## src/rtl/armleocpu_axi_rr_arbiter_pkg.sv

```systemverilog
// Shared types and helpers for the N-to-1 AXI4 round-robin arbiter.
package armleocpu_axi_rr_arbiter_pkg;

    typedef enum logic [1:0] {
        W_IDLE = 2'd0,
        W_ADDR = 2'd1,
        W_DATA = 2'd2,
        W_RESP = 2'd3
    } w_state_t;

    typedef enum logic [1:0] {
        R_IDLE = 2'd0,
        R_ADDR = 2'd1,
        R_DATA = 2'd2
    } r_state_t;

    // Pointer width that stays legal for a single host
    function automatic int unsigned ptr_width(input int unsigned n);
        return (n > 1) ? $clog2(n) : 1;
    endfunction

endpackage

```

## src/rtl/armleocpu_rr_arbiter_core.sv

```systemverilog
// Grant register plus rotating pointer; fixed priority when OPT_PRIORITY_MODE=1.
module armleocpu_rr_arbiter_core
    import armleocpu_axi_rr_arbiter_pkg::*;
#(
    parameter int unsigned N                 = 2,
    parameter int unsigned OPT_PRIORITY_MODE = 0
) (
    input  logic         clk,
    input  logic         rst,
    input  logic [N-1:0] req,
    input  logic         advance,
    input  logic         complete,
    output logic [N-1:0] grant_onehot
);

    localparam int unsigned    PTR_W = ptr_width(N);
    localparam logic [N-1:0]   ONES  = '1;
    localparam logic [N-1:0]   ONE_N = N'(1);

    logic [PTR_W-1:0] ptr_q, ptr_d;
    logic [N-1:0]     grant_q, grant_d;
    logic [N-1:0]     mask, hi, cand, pick;

    // First request at or above the pointer, else first request overall
    always_comb begin : pick_winner
        mask = ONES << ptr_q;
        hi   = req & mask;
        cand = (|hi) ? hi : req;
        pick = cand & (~cand + ONE_N);
    end

    always_comb begin : next_grant
        grant_d = grant_q;
        if (advance) begin
            grant_d = pick;
        end
    end

    // Pointer moves just past the host that finished; wraps to 0 after N-1
    always_comb begin : next_ptr
        ptr_d = ptr_q;
        if (OPT_PRIORITY_MODE != 0) begin
            ptr_d = '0;
        end else if (complete) begin
            ptr_d = '0;
            for (int unsigned i = 0; i + 1 < N; i++) begin
                if (grant_q[i]) begin
                    ptr_d = PTR_W'(i + 1);
                end
            end
        end
    end

    always_ff @(posedge clk or posedge rst) begin : regs
        if (rst) begin
            ptr_q   <= '0;
            grant_q <= '0;
        end else begin
            ptr_q   <= ptr_d;
            grant_q <= grant_d;
        end
    end

    assign grant_onehot = grant_q;

endmodule

```

## src/rtl/armleocpu_axi_rr_arbiter.sv

```systemverilog
// N-to-1 AXI4 arbiter: independent read/write FSMs, one burst in flight per direction.
module armleocpu_axi_rr_arbiter
    import armleocpu_axi_rr_arbiter_pkg::*;
#(
    parameter int unsigned OPT_NUMBER_OF_HOSTS = 2,
    parameter int unsigned ADDR_WIDTH          = 34,
    parameter int unsigned DATA_WIDTH          = 32,
    parameter int unsigned ID_WIDTH            = 4,
    parameter int unsigned OPT_PRIORITY_MODE   = 0
) (
    input  logic                                            clk,
    input  logic                                            rst,

    input  logic [OPT_NUMBER_OF_HOSTS-1:0]                  upstream_axi_awvalid,
    output logic [OPT_NUMBER_OF_HOSTS-1:0]                  upstream_axi_awready,
    input  logic [OPT_NUMBER_OF_HOSTS*ADDR_WIDTH-1:0]       upstream_axi_awaddr,
    input  logic [OPT_NUMBER_OF_HOSTS*8-1:0]                upstream_axi_awlen,
    input  logic [OPT_NUMBER_OF_HOSTS*3-1:0]                upstream_axi_awsize,
    input  logic [OPT_NUMBER_OF_HOSTS*2-1:0]                upstream_axi_awburst,
    input  logic [OPT_NUMBER_OF_HOSTS*ID_WIDTH-1:0]         upstream_axi_awid,
    input  logic [OPT_NUMBER_OF_HOSTS*3-1:0]                upstream_axi_awprot,

    input  logic [OPT_NUMBER_OF_HOSTS-1:0]                  upstream_axi_wvalid,
    output logic [OPT_NUMBER_OF_HOSTS-1:0]                  upstream_axi_wready,
    input  logic [OPT_NUMBER_OF_HOSTS*DATA_WIDTH-1:0]       upstream_axi_wdata,
    input  logic [OPT_NUMBER_OF_HOSTS*(DATA_WIDTH/8)-1:0]   upstream_axi_wstrb,
    input  logic [OPT_NUMBER_OF_HOSTS-1:0]                  upstream_axi_wlast,

    output logic [OPT_NUMBER_OF_HOSTS-1:0]                  upstream_axi_bvalid,
    input  logic [OPT_NUMBER_OF_HOSTS-1:0]                  upstream_axi_bready,
    output logic [OPT_NUMBER_OF_HOSTS*2-1:0]                upstream_axi_bresp,
    output logic [OPT_NUMBER_OF_HOSTS*ID_WIDTH-1:0]         upstream_axi_bid,

    input  logic [OPT_NUMBER_OF_HOSTS-1:0]                  upstream_axi_arvalid,
    output logic [OPT_NUMBER_OF_HOSTS-1:0]                  upstream_axi_arready,
    input  logic [OPT_NUMBER_OF_HOSTS*ADDR_WIDTH-1:0]       upstream_axi_araddr,
    input  logic [OPT_NUMBER_OF_HOSTS*8-1:0]                upstream_axi_arlen,
    input  logic [OPT_NUMBER_OF_HOSTS*3-1:0]                upstream_axi_arsize,
    input  logic [OPT_NUMBER_OF_HOSTS*2-1:0]                upstream_axi_arburst,
    input  logic [OPT_NUMBER_OF_HOSTS*ID_WIDTH-1:0]         upstream_axi_arid,
    input  logic [OPT_NUMBER_OF_HOSTS*3-1:0]                upstream_axi_arprot,

    output logic [OPT_NUMBER_OF_HOSTS-1:0]                  upstream_axi_rvalid,
    input  logic [OPT_NUMBER_OF_HOSTS-1:0]                  upstream_axi_rready,
    output logic [OPT_NUMBER_OF_HOSTS*DATA_WIDTH-1:0]       upstream_axi_rdata,
    output logic [OPT_NUMBER_OF_HOSTS*2-1:0]                upstream_axi_rresp,
    output logic [OPT_NUMBER_OF_HOSTS*ID_WIDTH-1:0]         upstream_axi_rid,
    output logic [OPT_NUMBER_OF_HOSTS-1:0]                  upstream_axi_rlast,

    output logic                                            downstream_axi_awvalid,
    input  logic                                            downstream_axi_awready,
    output logic [ADDR_WIDTH-1:0]                           downstream_axi_awaddr,
    output logic [7:0]                                      downstream_axi_awlen,
    output logic [2:0]                                      downstream_axi_awsize,
    output logic [1:0]                                      downstream_axi_awburst,
    output logic [ID_WIDTH-1:0]                             downstream_axi_awid,
    output logic [2:0]                                      downstream_axi_awprot,

    output logic                                            downstream_axi_wvalid,
    input  logic                                            downstream_axi_wready,
    output logic [DATA_WIDTH-1:0]                           downstream_axi_wdata,
    output logic [DATA_WIDTH/8-1:0]                         downstream_axi_wstrb,
    output logic                                            downstream_axi_wlast,

    input  logic                                            downstream_axi_bvalid,
    output logic                                            downstream_axi_bready,
    input  logic [1:0]                                      downstream_axi_bresp,
    input  logic [ID_WIDTH-1:0]                             downstream_axi_bid,

    output logic                                            downstream_axi_arvalid,
    input  logic                                            downstream_axi_arready,
    output logic [ADDR_WIDTH-1:0]                           downstream_axi_araddr,
    output logic [7:0]                                      downstream_axi_arlen,
    output logic [2:0]                                      downstream_axi_arsize,
    output logic [1:0]                                      downstream_axi_arburst,
    output logic [ID_WIDTH-1:0]                             downstream_axi_arid,
    output logic [2:0]                                      downstream_axi_arprot,

    input  logic                                            downstream_axi_rvalid,
    output logic                                            downstream_axi_rready,
    input  logic [DATA_WIDTH-1:0]                           downstream_axi_rdata,
    input  logic [1:0]                                      downstream_axi_rresp,
    input  logic [ID_WIDTH-1:0]                             downstream_axi_rid,
    input  logic                                            downstream_axi_rlast
);

    localparam int unsigned N      = OPT_NUMBER_OF_HOSTS;
    localparam int unsigned STRB_W = DATA_WIDTH / 8;

    w_state_t     w_state_q, w_state_d;
    r_state_t     r_state_q, r_state_d;
    logic [N-1:0] w_grant, r_grant;
    logic         w_advance, w_complete, r_advance, r_complete;
    logic         aw_sel_valid, w_sel_valid, b_sel_ready, ar_sel_valid, r_sel_ready;

    armleocpu_rr_arbiter_core #(
        .N                 (N),
        .OPT_PRIORITY_MODE (OPT_PRIORITY_MODE)
    ) u_w_arb (
        .clk          (clk),
        .rst          (rst),
        .req          (upstream_axi_awvalid),
        .advance      (w_advance),
        .complete     (w_complete),
        .grant_onehot (w_grant)
    );

    armleocpu_rr_arbiter_core #(
        .N                 (N),
        .OPT_PRIORITY_MODE (OPT_PRIORITY_MODE)
    ) u_r_arb (
        .clk          (clk),
        .rst          (rst),
        .req          (upstream_axi_arvalid),
        .advance      (r_advance),
        .complete     (r_complete),
        .grant_onehot (r_grant)
    );

    assign aw_sel_valid = |(upstream_axi_awvalid & w_grant);
    assign w_sel_valid  = |(upstream_axi_wvalid  & w_grant);
    assign b_sel_ready  = |(upstream_axi_bready  & w_grant);
    assign ar_sel_valid = |(upstream_axi_arvalid & r_grant);
    assign r_sel_ready  = |(upstream_axi_rready  & r_grant);

    // Response payloads are broadcast; only the owner's valid is raised
    assign upstream_axi_bresp = {N{downstream_axi_bresp}};
    assign upstream_axi_bid   = {N{downstream_axi_bid}};
    assign upstream_axi_rdata = {N{downstream_axi_rdata}};
    assign upstream_axi_rresp = {N{downstream_axi_rresp}};
    assign upstream_axi_rid   = {N{downstream_axi_rid}};
    assign upstream_axi_rlast = {N{downstream_axi_rlast}};

    // One-hot AND-OR payload muxes keyed directly by the grant registers
    always_comb begin : aw_mux
        downstream_axi_awaddr  = '0;
        downstream_axi_awlen   = '0;
        downstream_axi_awsize  = '0;
        downstream_axi_awburst = '0;
        downstream_axi_awid    = '0;
        downstream_axi_awprot  = '0;
        for (int unsigned i = 0; i < N; i++) begin
            downstream_axi_awaddr  |= upstream_axi_awaddr[i*ADDR_WIDTH +: ADDR_WIDTH] & {ADDR_WIDTH{w_grant[i]}};
            downstream_axi_awlen   |= upstream_axi_awlen[i*8 +: 8]                    & {8{w_grant[i]}};
            downstream_axi_awsize  |= upstream_axi_awsize[i*3 +: 3]                   & {3{w_grant[i]}};
            downstream_axi_awburst |= upstream_axi_awburst[i*2 +: 2]                  & {2{w_grant[i]}};
            downstream_axi_awid    |= upstream_axi_awid[i*ID_WIDTH +: ID_WIDTH]       & {ID_WIDTH{w_grant[i]}};
            downstream_axi_awprot  |= upstream_axi_awprot[i*3 +: 3]                   & {3{w_grant[i]}};
        end
    end

    always_comb begin : w_mux
        downstream_axi_wdata = '0;
        downstream_axi_wstrb = '0;
        downstream_axi_wlast = 1'b0;
        for (int unsigned i = 0; i < N; i++) begin
            downstream_axi_wdata |= upstream_axi_wdata[i*DATA_WIDTH +: DATA_WIDTH] & {DATA_WIDTH{w_grant[i]}};
            downstream_axi_wstrb |= upstream_axi_wstrb[i*STRB_W +: STRB_W]         & {STRB_W{w_grant[i]}};
            downstream_axi_wlast |= upstream_axi_wlast[i] & w_grant[i];
        end
    end

    always_comb begin : ar_mux
        downstream_axi_araddr  = '0;
        downstream_axi_arlen   = '0;
        downstream_axi_arsize  = '0;
        downstream_axi_arburst = '0;
        downstream_axi_arid    = '0;
        downstream_axi_arprot  = '0;
        for (int unsigned i = 0; i < N; i++) begin
            downstream_axi_araddr  |= upstream_axi_araddr[i*ADDR_WIDTH +: ADDR_WIDTH] & {ADDR_WIDTH{r_grant[i]}};
            downstream_axi_arlen   |= upstream_axi_arlen[i*8 +: 8]                    & {8{r_grant[i]}};
            downstream_axi_arsize  |= upstream_axi_arsize[i*3 +: 3]                   & {3{r_grant[i]}};
            downstream_axi_arburst |= upstream_axi_arburst[i*2 +: 2]                  & {2{r_grant[i]}};
            downstream_axi_arid    |= upstream_axi_arid[i*ID_WIDTH +: ID_WIDTH]       & {ID_WIDTH{r_grant[i]}};
            downstream_axi_arprot  |= upstream_axi_arprot[i*3 +: 3]                   & {3{r_grant[i]}};
        end
    end

    always_ff @(posedge clk or posedge rst) begin : state_regs
        if (rst) begin
            w_state_q <= W_IDLE;
            r_state_q <= R_IDLE;
        end else begin
            w_state_q <= w_state_d;
            r_state_q <= r_state_d;
        end
    end

    // Write FSM: grant in IDLE, then AW, W until wlast, B to the owner only
    always_comb begin : w_fsm
        w_state_d              = w_state_q;
        w_advance              = 1'b0;
        w_complete             = 1'b0;
        downstream_axi_awvalid = 1'b0;
        downstream_axi_wvalid  = 1'b0;
        downstream_axi_bready  = 1'b0;
        upstream_axi_awready   = '0;
        upstream_axi_wready    = '0;
        upstream_axi_bvalid    = '0;
        case (w_state_q)
            W_IDLE: begin
                if (|upstream_axi_awvalid) begin
                    w_advance = 1'b1;
                    w_state_d = W_ADDR;
                end
            end
            W_ADDR: begin
                downstream_axi_awvalid = aw_sel_valid;
                upstream_axi_awready   = w_grant & {N{downstream_axi_awready}};
                if (aw_sel_valid && downstream_axi_awready) begin
                    w_state_d = W_DATA;
                end
            end
            W_DATA: begin
                downstream_axi_wvalid = w_sel_valid;
                upstream_axi_wready   = w_grant & {N{downstream_axi_wready}};
                if (w_sel_valid && downstream_axi_wready && downstream_axi_wlast) begin
                    w_state_d = W_RESP;
                end
            end
            W_RESP: begin
                downstream_axi_bready = b_sel_ready;
                upstream_axi_bvalid   = w_grant & {N{downstream_axi_bvalid}};
                if (downstream_axi_bvalid && b_sel_ready) begin
                    w_complete = 1'b1;
                    w_state_d  = W_IDLE;
                end
            end
            default: w_state_d = W_IDLE;
        endcase
    end

    // Read FSM: grant in IDLE, then AR, R beats to the owner until rlast
    always_comb begin : r_fsm
        r_state_d              = r_state_q;
        r_advance              = 1'b0;
        r_complete             = 1'b0;
        downstream_axi_arvalid = 1'b0;
        downstream_axi_rready  = 1'b0;
        upstream_axi_arready   = '0;
        upstream_axi_rvalid    = '0;
        case (r_state_q)
            R_IDLE: begin
                if (|upstream_axi_arvalid) begin
                    r_advance = 1'b1;
                    r_state_d = R_ADDR;
                end
            end
            R_ADDR: begin
                downstream_axi_arvalid = ar_sel_valid;
                upstream_axi_arready   = r_grant & {N{downstream_axi_arready}};
                if (ar_sel_valid && downstream_axi_arready) begin
                    r_state_d = R_DATA;
                end
            end
            R_DATA: begin
                downstream_axi_rready = r_sel_ready;
                upstream_axi_rvalid   = r_grant & {N{downstream_axi_rvalid}};
                if (downstream_axi_rvalid && r_sel_ready && downstream_axi_rlast) begin
                    r_complete = 1'b1;
                    r_state_d  = R_IDLE;
                end
            end
            default: r_state_d = R_IDLE;
        endcase
    end

endmodule

```

## config.mk

```make
export PLATFORM = ihp-sg13g2
export DESIGN_NAME = armleocpu_axi_rr_arbiter
export DESIGN_NICKNAME = d
export VERILOG_FILES = /design/src/rtl/armleocpu_axi_rr_arbiter_pkg.sv /design/src/rtl/armleocpu_rr_arbiter_core.sv /design/src/rtl/armleocpu_axi_rr_arbiter.sv
export SDC_FILE = /design/constraint.sdc
export NUM_CORES = 1
export LEC_CHECK = 0
export BUFFER_PORTS_ARGS = -buffer_cell sg13g2_buf_2
export CORE_AREA = 18 18 189 192
export DETAILED_ROUTE_END_ITERATION = 7
export DIE_AREA = 0 0 207 210
export GPL_TIMING_DRIVEN = 0
export PLACE_DENSITY = 0.6
export SYNTH_ARGS = -nofsm -noshare
export SYNTH_HDL_FRONTEND = slang
export SYNTH_SLANG_ARGS = --single-unit
```

## constraint.sdc

```tcl
create_clock -name clk -period 1.4 [get_ports clk]
set_input_delay 0.21 -clock clk [delete_from_list [all_inputs] [get_ports clk]]
set_output_delay 0.21 -clock clk [all_outputs]
set_load 0.02 [all_outputs]
```

Word-level counts from Yosys, hierarchy flattened
Index checks and enable logic that the tools add are counted.
- logic and storage cells: 134
- input bits: 352
- register bits after elaboration: 10
- output and inout bits: 250
- mux-type cells: 31
- add/sub/neg operators: 2
- shifts and indexed selects: 2
- reductions and logical operators: 20
- bitwise gates (word level): 61
- equality and inequality tests: 12
- operator list (operator ; number):
    34-bit AND ; 4
    34-bit OR ; 2
    32-bit AND ; 2
    2-bit AND ; 18
    8-bit AND ; 4
    32-bit OR ; 1
    2-bit two-way mux ; 14
    3-bit AND ; 8
    4-bit AND ; 6
    2-bit OR reduction ; 9
    8-bit OR ; 2
    1-bit two-way mux ; 15
    2-bit != test, second input constant ; 7
    3-bit OR ; 4
    4-bit OR ; 3
    2-bit one-hot mux with 4 select lines ; 1
    1-bit logical AND ; 7
    2-bit equality test, second input constant ; 3
    2-bit one-hot mux with 3 select lines ; 1
    2-bit by 1-bit adder with 2-bit output, second input constant ; 2
    2-bit by 1-bit equality test with 1-bit output, second input constant ; 2
    2-bit zero test ; 2
    2-bit NOT ; 2
    2-bit OR ; 2
    other kinds (5) ; 7

Depth between registers and ports, before layout
- depth after elaboration: 7
- depth in mapped cells: 5
- depth with buffers taken out: 4

Cells and area by module
From an unflattened synthesis, not the netlist that was laid out.
- cells, all modules: 503
- area, all modules: 4572.0 µm²
- modules (own cells, without submodules) (module ; seq. area each (µm²) ; cells an instance ; area an instance (µm²) ; instances):
    armleocpu_axi_rr_arbiter ; 196.0 ; 477 ; 4093.0 ; 1
    armleocpu_rr_arbiter_core ; 147.0 ; 13 ; 239.5 ; 2

Worst setup path before layout
No wires, ideal clock.
- path kind: register to output
- start: register u_w_arb.grant_q[0], in the netlist u_w_arb.grant_onehot[0]
- end: output port downstream_axi_wvalid
- data required time: 1.190 ns
- setup slack: 0.511 ns
- arrival: 0.679 ns
- path buffers: 2
- stages on the path, launching flop included: 5
- path through: dfrbpq_1 -> buf_8 -> buf_2 -> a22oi_1 -> nor3_1
- cells in the longest elaborated chain, start to end: 3
- ends and longest elaborated chain (what ; line ; RTL):
    start, declared ; armleocpu_rr_arbiter_core.sv:21 ; logic [N-1:0] grant_q, grant_d;
    start signal, assigned ; armleocpu_rr_arbiter_core.sv:60 ; grant_q <= grant_d;
    2-bit AND ; armleocpu_axi_rr_arbiter.sv:121 ; assign w_sel_valid = |(upstream_axi_wvalid & w_grant);
    2-bit OR reduction ; armleocpu_axi_rr_arbiter.sv:121 ;
    1-bit two-way mux ; armleocpu_axi_rr_arbiter.sv:201 ; case (w_state_q)
    end, declared ; armleocpu_axi_rr_arbiter.sv:59 ; output logic downstream_axi_wvalid,
No other way between the ends.

Final worst setup path
- start: register u_w_arb.grant_q[0], in the netlist u_w_arb.grant_onehot[0]
- end: output port downstream_axi_wdata[26]
- cells in the longest elaborated chain, start to end: 2
- ends and longest elaborated chain (what ; line ; RTL):
    32-bit AND ; armleocpu_axi_rr_arbiter.sv:157 ; downstream_axi_wdata |= upstream_axi_wdata[i*DATA_WIDTH +: DATA_WIDTH] & {DATA_WIDTH{w_grant[i]}};
    32-bit OR ; armleocpu_axi_rr_arbiter.sv:157 ;
    end, declared ; armleocpu_axi_rr_arbiter.sv:61 ; output logic [DATA_WIDTH-1:0] downstream_axi_wdata,
No other way between the ends.

==> flow_summary.json <==
{
  "clock_path_buffers": 2,
  "drv_fanout": 0,
  "via_count": 5353,
  "slew_viol_final": 0,
  "die_x_um": 207,
  "synth_top_area_frac": 0.365,
  "max_cap_violations": 0,
  "n_tap_cell": 0,
  "cp-end-kind": "primary output",
  "grt_max_degree": 9,
  "synthSimpleGateAreaFrac": 0.0854,
  "track_usage": 0.0924,
  "start_util": 0.155,
  "seqPwrFrac": 0.096,
  "syn_area_um2": 4490,
  "cts_tree": "built",
  "clock-root-buffer": "buf_8",
  "hold_path_class": "in2reg",
  "muxShareOfSynthArea": 0.00809,
  "insertion_delay_ns": 0.12,
  "cp_max_fo": 8,
  "port_buffers": 557,
  "setup_slack_ns": 0.0853,
  "ctsHtreeMaxLevel": 1,
  "period_share": 0.939,
  "clk_transition_reported_paths_ns": 0.02,
  "ys_seq_area_frac": 0.109,
  "final_nets": 1445,
  "core_um2": 29000,
  "dieArea_um2": 43500,
  "tightest_slew_ns": 0.266,
  "leakage_nw": 1250,
  "yosys_area_um2": 4480,
  "place_ws_ns": -0.303,
  "vdd_drop_max_mv": 9.08,
  "final_hold_viol_count": 0,
  "drtIter0Drc": 257,
  "synth_xor_area_frac": 0,
  "cts_hold_buf": 0,
  "grt_pass1_vias": 5247,
  "avgViaCountPerCell": 4.91,
  "ys_types": 24,
  "ys_ff_latch": 10,
  "synth_comb_area_leader": "buffers and inverters",
  "power_density_nw_per_um2": 681,
  "dpl.hpwl_um": 30900,
  "fin_cells": 1091,
  "grt_first_pass_wirelength_um": 44300,
  "setup_viol": 0,
  "max_stage_delay_ns": 0.19,
  "synthToLayoutAreaGrowth_pct": 124,
  "finClkSkew_ns": 0.000243,
  "worstSetupPathType": "reg2out",
  "wire_per_inst_um": 30.6,
  "cts-buffers-inserted": 3,
  "pwr-share-comb": 0.871,
  "internal_power_mw": 3.18,
  "startpoint_type": "register",
  "ant_nets": 0,
  "max_freq_mhz": 761,
  "cts_setup_buffers": 0,
  "yosysWarnings": 1,
  "swShare": 0.536,
  "globalplace.congestion": 0.625,
  "utilization": 0.347,
  "rows": 45,
  "path_cells": "buf_8, buf_4, buf_8, buf_8, buf_2, buf_4, a22oi_1, inv_1, buf_2",
  "critical_path_required_ns": 1.19,
  "dp.cells": 1088,
  "synth_cells": 496,
  "cp_common_cell": "buf_8",
  "cts_sinks": 10,
  "drive_gt1_frac": 0.553,
  "power_switching_mw": 3.67,
  "diodes": 0,
  "slew_headroom": 0.894,
  "fp.dieH_um": 210,
  "wirelength_um": 33400,
  "synth_top_cell_by_area": "a22oi_1",
  "syn_area_per_cell_um2": 9.05,
  "synth_compound_area_frac": 0.391,
  "drtPass1Iterations": 4,
  "drc_errors": 0,
  "antenna_found_initial": 0,
  "mappedNetlistNets": 848,
  "worstPathArrival_ns": 1.10,
  "synth.area.top_cells": "a22oi_1 (37%), inv_1 (19%), buf_1 (17%)",
  "cp_slowest_cell": "dfrbpq_2",
  "p_total_mw": 6.86,
  "rsz0062_at_grt": "false",
  "io_pins": 602,
  "gr-total-overflow": 0,
  "status": "completed",
  "clkPwrFrac": 0.033,
  "finalCriticalPeriod_ns": 1.31
}
## cell usage after synthesis
cell type,number
nand3_1,4
inv_1,156
a21oi_1,5
nor3_2,1
a22oi_1,151
nand2_1,6
mux2_1,2
buf_4,1
and3_1,2
nor2b_1,1
nor3_1,9
buf_2,14
and2_1,6
and2_2,1
a21o_1,3
nor2b_2,1
a221oi_1,1
nand3b_1,3
o21ai_1,2
buf_1,108
buf_8,2
dfrbpq_1,10
nand2b_1,2
nor2_1,5
## worst max-delay path, delay by kind of cell, from the launching register on
| kind | cells | cell delay [ns] |
|---|---|---|
| AOI/OAI and AO/OA | 1 | 0.08 |
| buffers and inverters | 8 | 0.71 |
| DFF | 1 | 0.19 |
## metal layers
metal / routed length, um / global-route usage / up-vias
Metal1: - / - / 2750
Metal2: 17000 / 0.218 / 2472
Metal3: 15600 / 0.156 / 129
Metal4: 842 / 0.000499 / 2
Metal5: 3 / 0 / -
## what timing repair did
action                     4_1_cts  5_1_grt
pin swaps                        1        1
resized for setup               26       16
setup endpoints to repair       99       73
## layout make-up
type	instances	area (um2)
Fill cell	2034	18900
Timing Repair Buffer	592	5450
Multi-Input combinational cell	205	2180
Buffer	125	1020
Inverter	156	849
Sequential cell	10	494
Clock buffer	3	70.8
## cell families (layout without fill, tap and decap cells)
| family | after synthesis | count (layout) |
|---|---|---|
| muxes | 2 | 2 |
| AOI/OAI and AO/OA | 162 | 162 |
| and+or+nand+nor | 41 | 41 |
| buffers and inverters | 281 | 876 |
| DFF | 10 | 10 |
## cell usage in the layout (no fill, tap or decap), drive strengths merged
| master | synthesis | routed |
|---|---|---|
| buf | 125 | 720 |
| inv | 156 | 156 |
| a22oi | 151 | 151 |
| nor3 | 10 | 10 |
| dfrbpq | 10 | 10 |
| and2 | 7 | 7 |
| nand2 | 6 | 6 |
| nor2 | 5 | 5 |
| a21oi | 5 | 5 |
| nand3 | 4 | 4 |
| a21o | 3 | 3 |
| nand3b | 3 | 3 |
| nand2b | 2 | 2 |
| mux2 | 2 | 2 |
| and3 | 2 | 2 |
| o21ai | 2 | 2 |
| nor2b | 2 | 2 |
| a221oi | 1 | 1 |
## registers in the layout (all words and copies together) (netlist names)
name and cells:
u_r_arb.grant_onehot 2, u_r_arb.ptr_q 1, u_w_arb.grant_onehot 2, w_state_q 2, u_w_arb.ptr_q 1, r_state_q 2
## path summary, 6_finish.rpt
path,start,to,slack [ns],cells past startpoint
max,u_w_arb.grant_onehot[0],downstream_axi_wdata[26],0.09,9
min,downstream_axi_awready,w_state_q[1],0.28,3
max reg2reg,u_w_arb.grant_onehot[1],u_w_arb.ptr_q,0.43,5
min in group asynchronous,rst,u_r_arb.grant_onehot[1],0.34,2
max in group asynchronous,rst,r_state_q[1],0.73,3
min reg2reg,r_state_q[1],r_state_q[0],0.29,1
## per-stage QoR
step | TNS, ns | area, um2 | hold slack (ns)
global placement | 0 | 9540 | 0.282
CTS | 0 | 9960 | 0.281
detailed placement | -7.50 | 9800 | 0.279
floorplan | 0 | 4490 | 0.259
finish | 0 | 10100 | 0.283
global route | 0 | 10100 | 0.306
## power groups by stage
stage	Clock, mW	Sequential, mW	Combinational [mW]
after floorplan	0	0.633	3.09
after global placement	0	0.654	5.45
after detailed placement	0	0.657	5.69
after CTS	0.231	0.656	5.85
after global routing	0.245	0.678	6.44
final	0.226	0.660	5.97
Power figures use the tool's default switching activity.
